**src/rtl/pipeline_ctrl_if.sv**
```systemverilog
// Handshake/control bundle between the dtcore32 datapath and its hazard controller.
// Inputs to the controller are valid for the whole cycle; outputs are combinational same-cycle.
interface pipeline_ctrl_if #(
  parameter int STALL_CNT_W = 32
);
  logic [4:0]             id_rs1_addr;
  logic [4:0]             id_rs2_addr;
  logic                   id_rs1_used;
  logic                   id_rs2_used;
  logic                   ex_valid;
  logic                   ex_is_load;
  logic [4:0]             ex_rd_addr;
  logic                   ex_redirect;
  logic                   mem_trap;
  logic                   dmem_req;
  logic                   dmem_rvalid;
  logic                   imem_req;
  logic                   imem_rvalid;
  logic                   imem_req_allow;
  logic                   imem_discard;
  logic                   if_stall;
  logic                   if_id_stall;
  logic                   id_ex_stall;
  logic                   ex_mem_stall;
  logic                   mem_wb_stall;
  logic                   if_id_flush;
  logic                   id_ex_flush;
  logic                   ex_mem_flush;
  logic                   mem_wb_flush;
  logic                   if_id_bubble;
  logic                   id_ex_bubble;
  logic                   mem_wb_bubble;
  logic [STALL_CNT_W-1:0] stall_cycles;
  logic                   dm_state_dbg;

  modport master (
    output id_rs1_addr, id_rs2_addr, id_rs1_used, id_rs2_used, ex_valid, ex_is_load,
           ex_rd_addr, ex_redirect, mem_trap, dmem_req, dmem_rvalid, imem_req, imem_rvalid,
    input  imem_req_allow, imem_discard, if_stall, if_id_stall, id_ex_stall, ex_mem_stall,
           mem_wb_stall, if_id_flush, id_ex_flush, ex_mem_flush, mem_wb_flush,
           if_id_bubble, id_ex_bubble, mem_wb_bubble, stall_cycles, dm_state_dbg
  );

  modport slave (
    input  id_rs1_addr, id_rs2_addr, id_rs1_used, id_rs2_used, ex_valid, ex_is_load,
           ex_rd_addr, ex_redirect, mem_trap, dmem_req, dmem_rvalid, imem_req, imem_rvalid,
    output imem_req_allow, imem_discard, if_stall, if_id_stall, id_ex_stall, ex_mem_stall,
           mem_wb_stall, if_id_flush, id_ex_flush, ex_mem_flush, mem_wb_flush,
           if_id_bubble, id_ex_bubble, mem_wb_bubble, stall_cycles, dm_state_dbg
  );
endinterface

```
**src/rtl/pipeline_ctrl.sv**
```systemverilog
// Hazard/stall/flush controller for the 5-stage dtcore32 pipeline: dmem wait tracking,
// load-use detection, EX redirects, MEM traps and stale-fetch discarding.
module pipeline_ctrl #(
  parameter int MAX_OUTSTANDING = 2,
  parameter int STALL_CNT_W     = 32
) (
  input logic            clk,
  input logic            rst,
  pipeline_ctrl_if.slave bus
);
  typedef enum logic {DM_IDLE, DM_WAIT} dm_state_t;

  dm_state_t              dm_state, dm_state_next;
  logic [2:0]             outstanding_cnt, outstanding_next;
  logic [2:0]             discard_cnt, discard_next;
  logic [STALL_CNT_W-1:0] stall_cnt;
  logic                   dmem_stall, trap_act, redirect_act, load_use, load_use_act;
  logic                   mark_stale, if_stall_int, discard_int;

  always_ff @(posedge clk) begin
    if (rst) dm_state <= DM_IDLE;
    else     dm_state <= dm_state_next;
  end

  // A response arriving in DM_IDLE is ignored: it neither changes state nor releases anything.
  always_comb begin
    dm_state_next = dm_state;
    dmem_stall    = 1'b0;
    case (dm_state)
      DM_IDLE: begin
        dmem_stall = bus.dmem_req;
        if (bus.dmem_req) dm_state_next = DM_WAIT;
      end
      DM_WAIT: begin
        dmem_stall = !bus.dmem_rvalid;
        if (bus.dmem_rvalid) dm_state_next = DM_IDLE;
      end
      default: dm_state_next = DM_IDLE;
    endcase
  end

  always_comb begin
    load_use = bus.ex_valid && bus.ex_is_load && (bus.ex_rd_addr != 5'd0) &&
               ((bus.id_rs1_used && (bus.id_rs1_addr == bus.ex_rd_addr)) ||
                (bus.id_rs2_used && (bus.id_rs2_addr == bus.ex_rd_addr)));
    // A trap only counts when the MEM stage is not mid-access; otherwise it is held in EX/MEM.
    trap_act     = !rst && bus.mem_trap && (dm_state == DM_IDLE) && !bus.dmem_req;
    redirect_act = !rst && !trap_act && !dmem_stall && bus.ex_redirect && bus.ex_valid;
    load_use_act = !rst && !trap_act && !dmem_stall && !redirect_act && load_use;
    mark_stale   = trap_act || redirect_act;
    if_stall_int = !rst && (dmem_stall || load_use_act);
    discard_int  = !rst && bus.imem_rvalid && ((discard_cnt != 3'd0) || mark_stale);
  end

  always_comb begin
    bus.imem_req_allow = !rst && ((outstanding_cnt < 3'(MAX_OUTSTANDING)) || bus.imem_rvalid);
    bus.imem_discard   = discard_int;
    bus.if_stall       = if_stall_int;
    bus.if_id_stall    = if_stall_int;
    bus.id_ex_stall    = !rst && dmem_stall;
    bus.ex_mem_stall   = !rst && dmem_stall;
    bus.mem_wb_stall   = 1'b0;
    bus.if_id_flush    = rst || mark_stale;
    bus.id_ex_flush    = rst || mark_stale;
    bus.ex_mem_flush   = rst || trap_act;
    bus.mem_wb_flush   = rst;
    // Fetch bubble only applies when IF/ID is actually loading this cycle.
    bus.if_id_bubble   = !rst && !if_stall_int && !mark_stale && (!bus.imem_rvalid || discard_int);
    bus.id_ex_bubble   = load_use_act;
    bus.mem_wb_bubble  = !rst && (trap_act || dmem_stall);
    bus.stall_cycles   = stall_cnt;
    bus.dm_state_dbg   = (dm_state == DM_WAIT);
  end

  always_comb begin
    outstanding_next = outstanding_cnt + {2'b00, bus.imem_req} - {2'b00, bus.imem_rvalid};
    discard_next     = discard_cnt;
    if (mark_stale)                                   discard_next = outstanding_next;
    else if (bus.imem_rvalid && discard_cnt != 3'd0)  discard_next = discard_cnt - 3'd1;
  end

  always_ff @(posedge clk) begin
    if (rst) begin
      outstanding_cnt <= 3'd0;
      discard_cnt     <= 3'd0;
      stall_cnt       <= '0;
    end else begin
      outstanding_cnt <= outstanding_next;
      discard_cnt     <= discard_next;
      if (if_stall_int && (stall_cnt != '1)) stall_cnt <= stall_cnt + 1'b1;
    end
  end

  a_req_allowed: assert property (@(posedge clk) disable iff (rst)
    bus.imem_req |-> bus.imem_req_allow);
endmodule
```
**src/flat_wrapper.sv**
```systemverilog
// flat-port wrapper written by rule: the top's interface ports become plain ports
module pipeline_ctrl_flat 
#(
  parameter int MAX_OUTSTANDING = 2,
  parameter int STALL_CNT_W     = 32
)
  (clk, rst, bus_id_rs1_addr, bus_id_rs2_addr, bus_id_rs1_used, bus_id_rs2_used, bus_ex_valid, bus_ex_is_load, bus_ex_rd_addr, bus_ex_redirect, bus_mem_trap, bus_dmem_req, bus_dmem_rvalid, bus_imem_req, bus_imem_rvalid, bus_imem_req_allow, bus_imem_discard, bus_if_stall, bus_if_id_stall, bus_id_ex_stall, bus_ex_mem_stall, bus_mem_wb_stall, bus_if_id_flush, bus_id_ex_flush, bus_ex_mem_flush, bus_mem_wb_flush, bus_if_id_bubble, bus_id_ex_bubble, bus_mem_wb_bubble, bus_stall_cycles, bus_dm_state_dbg);
  pipeline_ctrl_if #(.STALL_CNT_W(STALL_CNT_W)) bus_i ();
  input logic clk;
  input logic rst;
  input wire logic [$bits(bus_i.id_rs1_addr)-1:0] bus_id_rs1_addr;
  input wire logic [$bits(bus_i.id_rs2_addr)-1:0] bus_id_rs2_addr;
  input wire logic [$bits(bus_i.id_rs1_used)-1:0] bus_id_rs1_used;
  input wire logic [$bits(bus_i.id_rs2_used)-1:0] bus_id_rs2_used;
  input wire logic [$bits(bus_i.ex_valid)-1:0] bus_ex_valid;
  input wire logic [$bits(bus_i.ex_is_load)-1:0] bus_ex_is_load;
  input wire logic [$bits(bus_i.ex_rd_addr)-1:0] bus_ex_rd_addr;
  input wire logic [$bits(bus_i.ex_redirect)-1:0] bus_ex_redirect;
  input wire logic [$bits(bus_i.mem_trap)-1:0] bus_mem_trap;
  input wire logic [$bits(bus_i.dmem_req)-1:0] bus_dmem_req;
  input wire logic [$bits(bus_i.dmem_rvalid)-1:0] bus_dmem_rvalid;
  input wire logic [$bits(bus_i.imem_req)-1:0] bus_imem_req;
  input wire logic [$bits(bus_i.imem_rvalid)-1:0] bus_imem_rvalid;
  output wire logic [$bits(bus_i.imem_req_allow)-1:0] bus_imem_req_allow;
  output wire logic [$bits(bus_i.imem_discard)-1:0] bus_imem_discard;
  output wire logic [$bits(bus_i.if_stall)-1:0] bus_if_stall;
  output wire logic [$bits(bus_i.if_id_stall)-1:0] bus_if_id_stall;
  output wire logic [$bits(bus_i.id_ex_stall)-1:0] bus_id_ex_stall;
  output wire logic [$bits(bus_i.ex_mem_stall)-1:0] bus_ex_mem_stall;
  output wire logic [$bits(bus_i.mem_wb_stall)-1:0] bus_mem_wb_stall;
  output wire logic [$bits(bus_i.if_id_flush)-1:0] bus_if_id_flush;
  output wire logic [$bits(bus_i.id_ex_flush)-1:0] bus_id_ex_flush;
  output wire logic [$bits(bus_i.ex_mem_flush)-1:0] bus_ex_mem_flush;
  output wire logic [$bits(bus_i.mem_wb_flush)-1:0] bus_mem_wb_flush;
  output wire logic [$bits(bus_i.if_id_bubble)-1:0] bus_if_id_bubble;
  output wire logic [$bits(bus_i.id_ex_bubble)-1:0] bus_id_ex_bubble;
  output wire logic [$bits(bus_i.mem_wb_bubble)-1:0] bus_mem_wb_bubble;
  output wire logic [$bits(bus_i.stall_cycles)-1:0] bus_stall_cycles;
  output wire logic [$bits(bus_i.dm_state_dbg)-1:0] bus_dm_state_dbg;
  assign bus_i.id_rs1_addr = bus_id_rs1_addr;
  assign bus_i.id_rs2_addr = bus_id_rs2_addr;
  assign bus_i.id_rs1_used = bus_id_rs1_used;
  assign bus_i.id_rs2_used = bus_id_rs2_used;
  assign bus_i.ex_valid = bus_ex_valid;
  assign bus_i.ex_is_load = bus_ex_is_load;
  assign bus_i.ex_rd_addr = bus_ex_rd_addr;
  assign bus_i.ex_redirect = bus_ex_redirect;
  assign bus_i.mem_trap = bus_mem_trap;
  assign bus_i.dmem_req = bus_dmem_req;
  assign bus_i.dmem_rvalid = bus_dmem_rvalid;
  assign bus_i.imem_req = bus_imem_req;
  assign bus_i.imem_rvalid = bus_imem_rvalid;
  assign bus_imem_req_allow = bus_i.imem_req_allow;
  assign bus_imem_discard = bus_i.imem_discard;
  assign bus_if_stall = bus_i.if_stall;
  assign bus_if_id_stall = bus_i.if_id_stall;
  assign bus_id_ex_stall = bus_i.id_ex_stall;
  assign bus_ex_mem_stall = bus_i.ex_mem_stall;
  assign bus_mem_wb_stall = bus_i.mem_wb_stall;
  assign bus_if_id_flush = bus_i.if_id_flush;
  assign bus_id_ex_flush = bus_i.id_ex_flush;
  assign bus_ex_mem_flush = bus_i.ex_mem_flush;
  assign bus_mem_wb_flush = bus_i.mem_wb_flush;
  assign bus_if_id_bubble = bus_i.if_id_bubble;
  assign bus_id_ex_bubble = bus_i.id_ex_bubble;
  assign bus_mem_wb_bubble = bus_i.mem_wb_bubble;
  assign bus_stall_cycles = bus_i.stall_cycles;
  assign bus_dm_state_dbg = bus_i.dm_state_dbg;
  pipeline_ctrl #(.MAX_OUTSTANDING(MAX_OUTSTANDING), .STALL_CNT_W(STALL_CNT_W)) u_core (.clk(clk), .rst(rst), .bus(bus_i));
endmodule
```
**config.mk**
```make
export PLATFORM = ihp-sg13g2
export DESIGN_NAME = pipeline_ctrl_flat
export DESIGN_NICKNAME = d
export VERILOG_FILES = /design/src/rtl/pipeline_ctrl_if.sv /design/src/rtl/pipeline_ctrl.sv /design/src/flat_wrapper.sv
export SDC_FILE = /design/constraint.sdc
export NUM_CORES = 1
export LEC_CHECK = 0
export ABC_AREA = 1
export ABC_CLOCK_PERIOD_IN_PS = 3800
export BUFFER_PORTS_ARGS = -buffer_cell sg13g2_buf_2
export CAP_MARGIN = 20
export CORE_MARGIN = 30
export CORE_UTILIZATION = 25
export DETAILED_ROUTE_END_ITERATION = 6
export HOLD_SLACK_MARGIN = 0.12
export PLACE_DENSITY = 0.54
export RECOVER_POWER = 50
export SLEW_MARGIN = 10
export SYNTH_ARGS = -nofsm -noshare
export SYNTH_HDL_FRONTEND = slang
export SYNTH_SLANG_ARGS = --single-unit
```
**constraint.sdc**
```tcl
create_clock -name clk -period 3.8 [get_ports clk]
set_input_delay 1.14 -clock clk [delete_from_list [all_inputs] [get_ports clk]]
set_output_delay 1.14 -clock clk [all_outputs]
set_load 0.005 [all_outputs]
```
==> results of run 1 <==
cells by family after synthesis:
kind of cell | Yosys count | share of synthesized area
and+or+nand+nor | 181 | 0.3492
buffers and inverters | 59 | 0.08662
DFF | 39 | 0.4109
AOI/OAI and AO/OA | 37 | 0.08465
xor gates and xnor gates | 21 | 0.06555
other | 2 | 0.003121
flip-flops by register name (all words and copies together) (netlist names):
name and flops:
u_core.outstanding_cnt 3, u_core.bus.stall_cycles 32, u_core.discard_cnt 3, u_core.bus.dm_state_dbg 1
stage by stage:
stage               total power [mW]  worst slack [ps]  hold WS (ps)
floorplan                     0.6653             441.2         279.0
global placement              0.7036             383.1         293.1
detailed placement            0.7048             302.4         299.7
CTS                           0.8925             294.4         312.9
global route                  0.9219             115.2         329.0
finish                        0.8823             289.3         307.4
power breakdown:
| part | internal [mW] | switching (mW) |
|---|---|---|
| clock | 0.0876 | 0.0975 |
| combinational | 0.0468 | 0.0630 |
| sequential | 0.577 | 0.00920 |
Yosys cell counts, types with 2 or more instances:
library cell   n  share of area
nand2_1       42          0.066
nor2b_1        9          0.018
dfrbpq_1      39           0.41
nor2b_2        2         0.0055
or2_1          2         0.0039
nand2_2        8          0.019
nor2_1        31          0.048
buf_2          2         0.0039
nand3_1       45          0.088
buf_8          2          0.010
nor3_1         8          0.016
inv_1         42          0.049
a21oi_2        7          0.022
a21oi_1       18          0.035
xor2_1         5          0.016
nor4_1         4         0.0094
a22oi_1        2         0.0047
nor2_2         4         0.0094
and2_1         4         0.0078
buf_1         11          0.017
nand4_1        9          0.021
o21ai_1        7          0.014
buf_4          2         0.0062
nor3_2         8          0.028
xnor2_1       16          0.050
nand2b_1       4         0.0078
a221oi_1       3         0.0094
cell type report:
type / count / area [sq um]
inverter: 42 / 228.6
clock inverter: 1 / 5.443
clock buffer: 9 / 130.6
timing repair buffer: 91 / 725.8
tie: 40 / 290.3
multi-input combinational: 239 / 2322
sequential: 39 / 1911
fill: 1309 / 12870
path summary, 6_finish.rpt:
check | startpoint | to
max | bus_dmem_req | bus_if_id_bubble
min | u_core.bus.stall_cycles[11]$_SDFFE_PP0P_ | u_core.bus.stall_cycles[11]$_SDFFE_PP0P_
min reg2reg | u_core.bus.stall_cycles[11]$_SDFFE_PP0P_ | u_core.bus.stall_cycles[11]$_SDFFE_PP0P_
max reg2reg | u_core.bus.stall_cycles[0]$_SDFFE_PP0P_ | u_core.bus.stall_cycles[17]$_SDFFE_PP0P_
critical path, cell delays in order:
cell and delay [ps]:
buf_2 60, nor2_1 110, a21oi_1 60, inv_1 90, and3_1 150, nand2_1 70
nand2_1 130, nor4_1 70, nor2_1 110, inv_1 70, nor2_1 80, nor2_1 50
nor3_1 90, buf_2 110
metal layers:
| layer | routed length [um] | up-vias |
|---|---|---|
| Metal1 | - | 1339 |
| Metal2 | 5865 | 1057 |
| Metal3 | 5149 | 14 |
| Metal4 | 48 | 0 |
| Metal5 | 0 | - |
==> flow_summary.toml, run 1 <==
[drt]
firstDrtPassIters = 4
ant_nets = 0
drc = 0
drt_wl_total_mm = 11.06
wl_per_cell_um = 24.00
drt_first_iter_violations = 94
viasPerCell = 5.228
vias = 2410

[layout]
n_antenna_cell = 0
final_cells = 461
final_util = 0.3037
layout.nets = 489
design_area_sq_um = 5614
final_common_cell = "buf_1"
final_cell_mix = "buf_1, nand3_1, inv_1"
syn_to_final_growth_pct = 20.72
drive_above_1_share = 0.1605

[setup_path]
critPathRequiredTime_ps = 2660
startpoint_type = "primary input"
crit_fanout = 7
cp-end-kind = "output port"
critPathKind = "primary input to output port"
reg2reg_slack_ps = 800
ff2ff_path_depth = 16
cp.arrival_ps = 2370

[floorplanning]
start_util = 0.2516
io_pins = 74
fp.dieW_um = 196.4
core_area_sq_um = 18490
die_h_um = 196.4
taps = 0
rows = 36
die_area_sq_um = 38570

[clock_network]
htreeDepth = 3
clock_path_buffers = 2
postCtsSetupRepairBufs = 0
cts.clk_slew.worst_paths_ps = 40
tritoncts = "done"
cts-resized-gates = 0
insertion_delay_ps = 230
cts_sinks = 39
clockRootBuffer = "buf_4"
postCtsHoldBufs = 0
numCtsBuffers = 9

[placed_design]
place_inst = 451
post_dp_cell_area_sq_um = 5543
port_buffers = 72
gp_congestion = 0.5767
dp_hpwl_mm = 9.259

[power]
power_per_cell_area_nw_per_um2 = 157.2
leakagePower_nw = 810.4
peakVddDrop_mv = 1.999

[global_routing]
grt_use_metal3 = 0.06686
grt_busiest_layer = "Metal2"
gr-total-overflow = 0
grt_pass1_wl_mm = 16.93
grt_use_metal2 = 0.09308
use_metal4 = 0
grt_util_all_layers = 0.03932
grt_pass1_vias = 2553
grt_max_degree = 9
antenna_found_initial = 0

[sta]
drv_slew = 0
fin_setup_tns_ps = 0
fmax_mhz = 284.8
hold_viol = 0
finalCritPeriodShare = 0.9239
drv_fanout = 0
rsz0062_at_grt = "false"
finalSetupViolCount = 0
min_period_ps = 3511
max_slew_margin = 0.8661
tightestPinTransition_ps = 335.6
skew_ps = 3.711

[logic_synthesis]
synth_flop_cell = "dfrbpq_1"
syn_inst = 339
synth_seq_cells = 39
syn_avg_cell_area_sq_um = 13.72
yosys_warnings = 1
synth.distinct_cells = 30
synth_seq_area_share = 0.4109
netlist_area_sq_um = 4650

[flow_run]
max_cap_viol_count = 0

[worst_hold_path]
min_path_type = "register to register"
hold_depth = 2

[status]
status = "finished clean"
No activity file was read; power rests on OpenSTA's default activity.
==> run 2, diff against run 1 <==
--- a/config.mk
+++ b/config.mk
@@ -13,7 +13,7 @@
 export CORE_UTILIZATION = 25
 export DETAILED_ROUTE_END_ITERATION = 6
 export HOLD_SLACK_MARGIN = 0.12
-export PLACE_DENSITY = 0.54
+export PLACE_DENSITY = 0.44
 export RECOVER_POWER = 50
 export SLEW_MARGIN = 10
 export SYNTH_ARGS = -nofsm -noshare
==> run 2 against run 1 <==
Effect of this change:
- worst hold slack lost 3.2 ps
- maximum frequency shrank 0.95%
- critical path depth is the same
- utilization shrank 0.088 points
- clock skew grew 1.9 ps
- global-route usage grew 0.065 points
- first-iteration DRC count shrank 18%
- cell area shrank 0.29%
- largest cell class unchanged
- largest power group unchanged
==> flow_summary.toml, run 2 (same netlist as run 1, synthesis figures left out) <==
[status]
status = "finished clean"

[sta]
rsz0062_at_grt = "false"
drv_fanout = 0
drv_slew = 0
hold_viol = 0
fin_setup_tns_ps = 0
fmax_mhz = 282.1
finalCritPeriodShare = 0.9327
setup_slack_ps = 255.8
max_slew_margin = 0.8848
min_period_ps = 3544
tightestPinTransition_ps = 289.0
skew_ps = 5.598
finalSetupViolCount = 0

[drt]
firstDrtPassIters = 4
vias = 2391
viasPerCell = 5.209
ant_nets = 0
wl_per_cell_um = 24.57
drt_wl_total_mm = 11.28
drt_first_iter_violations = 77
drc = 0

[layout]
largest_register_ffs = 32
final_util = 0.3028
syn_to_final_growth_pct = 20.37
drive_above_1_share = 0.1590
final_cell_mix = "buf_1, nand3_1, inv_1"
layout.nets = 487
design_area_sq_um = 5597
final_common_cell = "buf_1"
n_antenna_cell = 0
fillers = 1331

[clock_network]
clock_path_buffers = 2
insertion_delay_ps = 230
tritoncts = "done"
cts-resized-gates = 0
cts_sinks = 39
clockRootBuffer = "buf_4"
postCtsHoldBufs = 0
cts.clk_slew.worst_paths_ps = 40
postCtsSetupRepairBufs = 0
htreeDepth = 3
numCtsBuffers = 9

[floorplanning]
core_area_sq_um = 18490
fp.dieW_um = 196.4
io_pins = 74
start_util = 0.2516
die_h_um = 196.4
taps = 0
rows = 36
die_area_sq_um = 38570

[power]
peakVddDrop_mv = 2.433
power_per_cell_area_nw_per_um2 = 157.9
leakagePower_nw = 804.9

[global_routing]
grt_max_degree = 9
grt_util_all_layers = 0.03997
gr-total-overflow = 0
grt_pass1_wl_mm = 17.11
grt_pass1_vias = 2502
antenna_found_initial = 0

[flow_run]
max_cap_viol_count = 0

[placed_design]
dp_slack_ps = 292.0
port_buffers = 72
gp_congestion = 0.5649
post_dp_cell_area_sq_um = 5528
dp_hpwl_mm = 9.489

[setup_path]
critPathRequiredTime_ps = 2660
cp-end-kind = "output port"
crit_fanout = 7
critPathKind = "primary input to output port"
startpoint_type = "primary input"
cp.arrival_ps = 2400

[worst_hold_path]
min_path_type = "register to register"
run 2: changes by cell type in the layout (fill, tap and decap cells not counted):
cell	previous run	this run
buf_2	36	35
buf_1	55	54
run 2: final timing paths:
| path | from | endpoint | depth (start not counted) | slack [ps] |
|---|---|---|---|---|
| hold reg to reg | u_core.discard_cnt[2]$_SDFFE_PP0P_ | u_core.discard_cnt[2]$_SDFFE_PP0P_ | 2 | 300 |
| hold / removal | u_core.discard_cnt[2]$_SDFFE_PP0P_ | u_core.discard_cnt[2]$_SDFFE_PP0P_ | 2 | 300 |
| setup reg to reg | u_core.bus.stall_cycles[0]$_SDFFE_PP0P_ | u_core.bus.stall_cycles[26]$_SDFFE_PP0P_ | 16 | 900 |
| setup / recovery | bus_dmem_req | bus_if_id_bubble | 14 | 260 |
run 2: power breakdown:
part           internal, mW  switching [mW]
logic                0.0462          0.0633
registers             0.577         0.00905
clock network        0.0877          0.0995
run 2: area by class of cell:
| type | count | area (sq um) | area share |
|---|---|---|---|
| repair buffers | 89 | 709.4 | 0.1267 |
| tie cells | 40 | 290.3 | 0.05186 |
| multi-input cells | 239 | 2322 | 0.4149 |
| inverters | 42 | 228.6 | 0.04084 |
| clock inverters | 1 | 5.443 | 0.0009724 |
| clock buffers | 9 | 130.6 | 0.02334 |
| flip-flops and latches | 39 | 1911 | 0.3413 |
run 2: metal layers:
| metal | track usage | wire, um | vias up |
|---|---|---|---|
| Metal1 | - | - | 1341 |
| Metal2 | 0.09183 | 5640 | 1032 |
| Metal3 | 0.07015 | 5572 | 18 |
| Metal4 | 0 | 64 | 0 |
| Metal5 | 0 | 0 | - |
run 2: metrics by stage:
stage,std cells,power (mW),hold WS (ps)
floorplan,377,0.6653,279.0
global placement,449,0.7046,299.7
detailed placement,449,0.7056,296.4
CTS,459,0.8986,309.7
global route,459,0.9280,334.3
finish,459,0.8837,304.2
run 2: critical path: stages:
cell and delay [ps]:
buf_2 60, nor2_1 110, a21oi_1 60, inv_1 100, and3_1 160, nand2_1 70, nand2_1 120, nor4_1 70
nor2_1 110, inv_1 60, nor2_1 80, nor2_1 50, nor3_1 90, buf_2 110
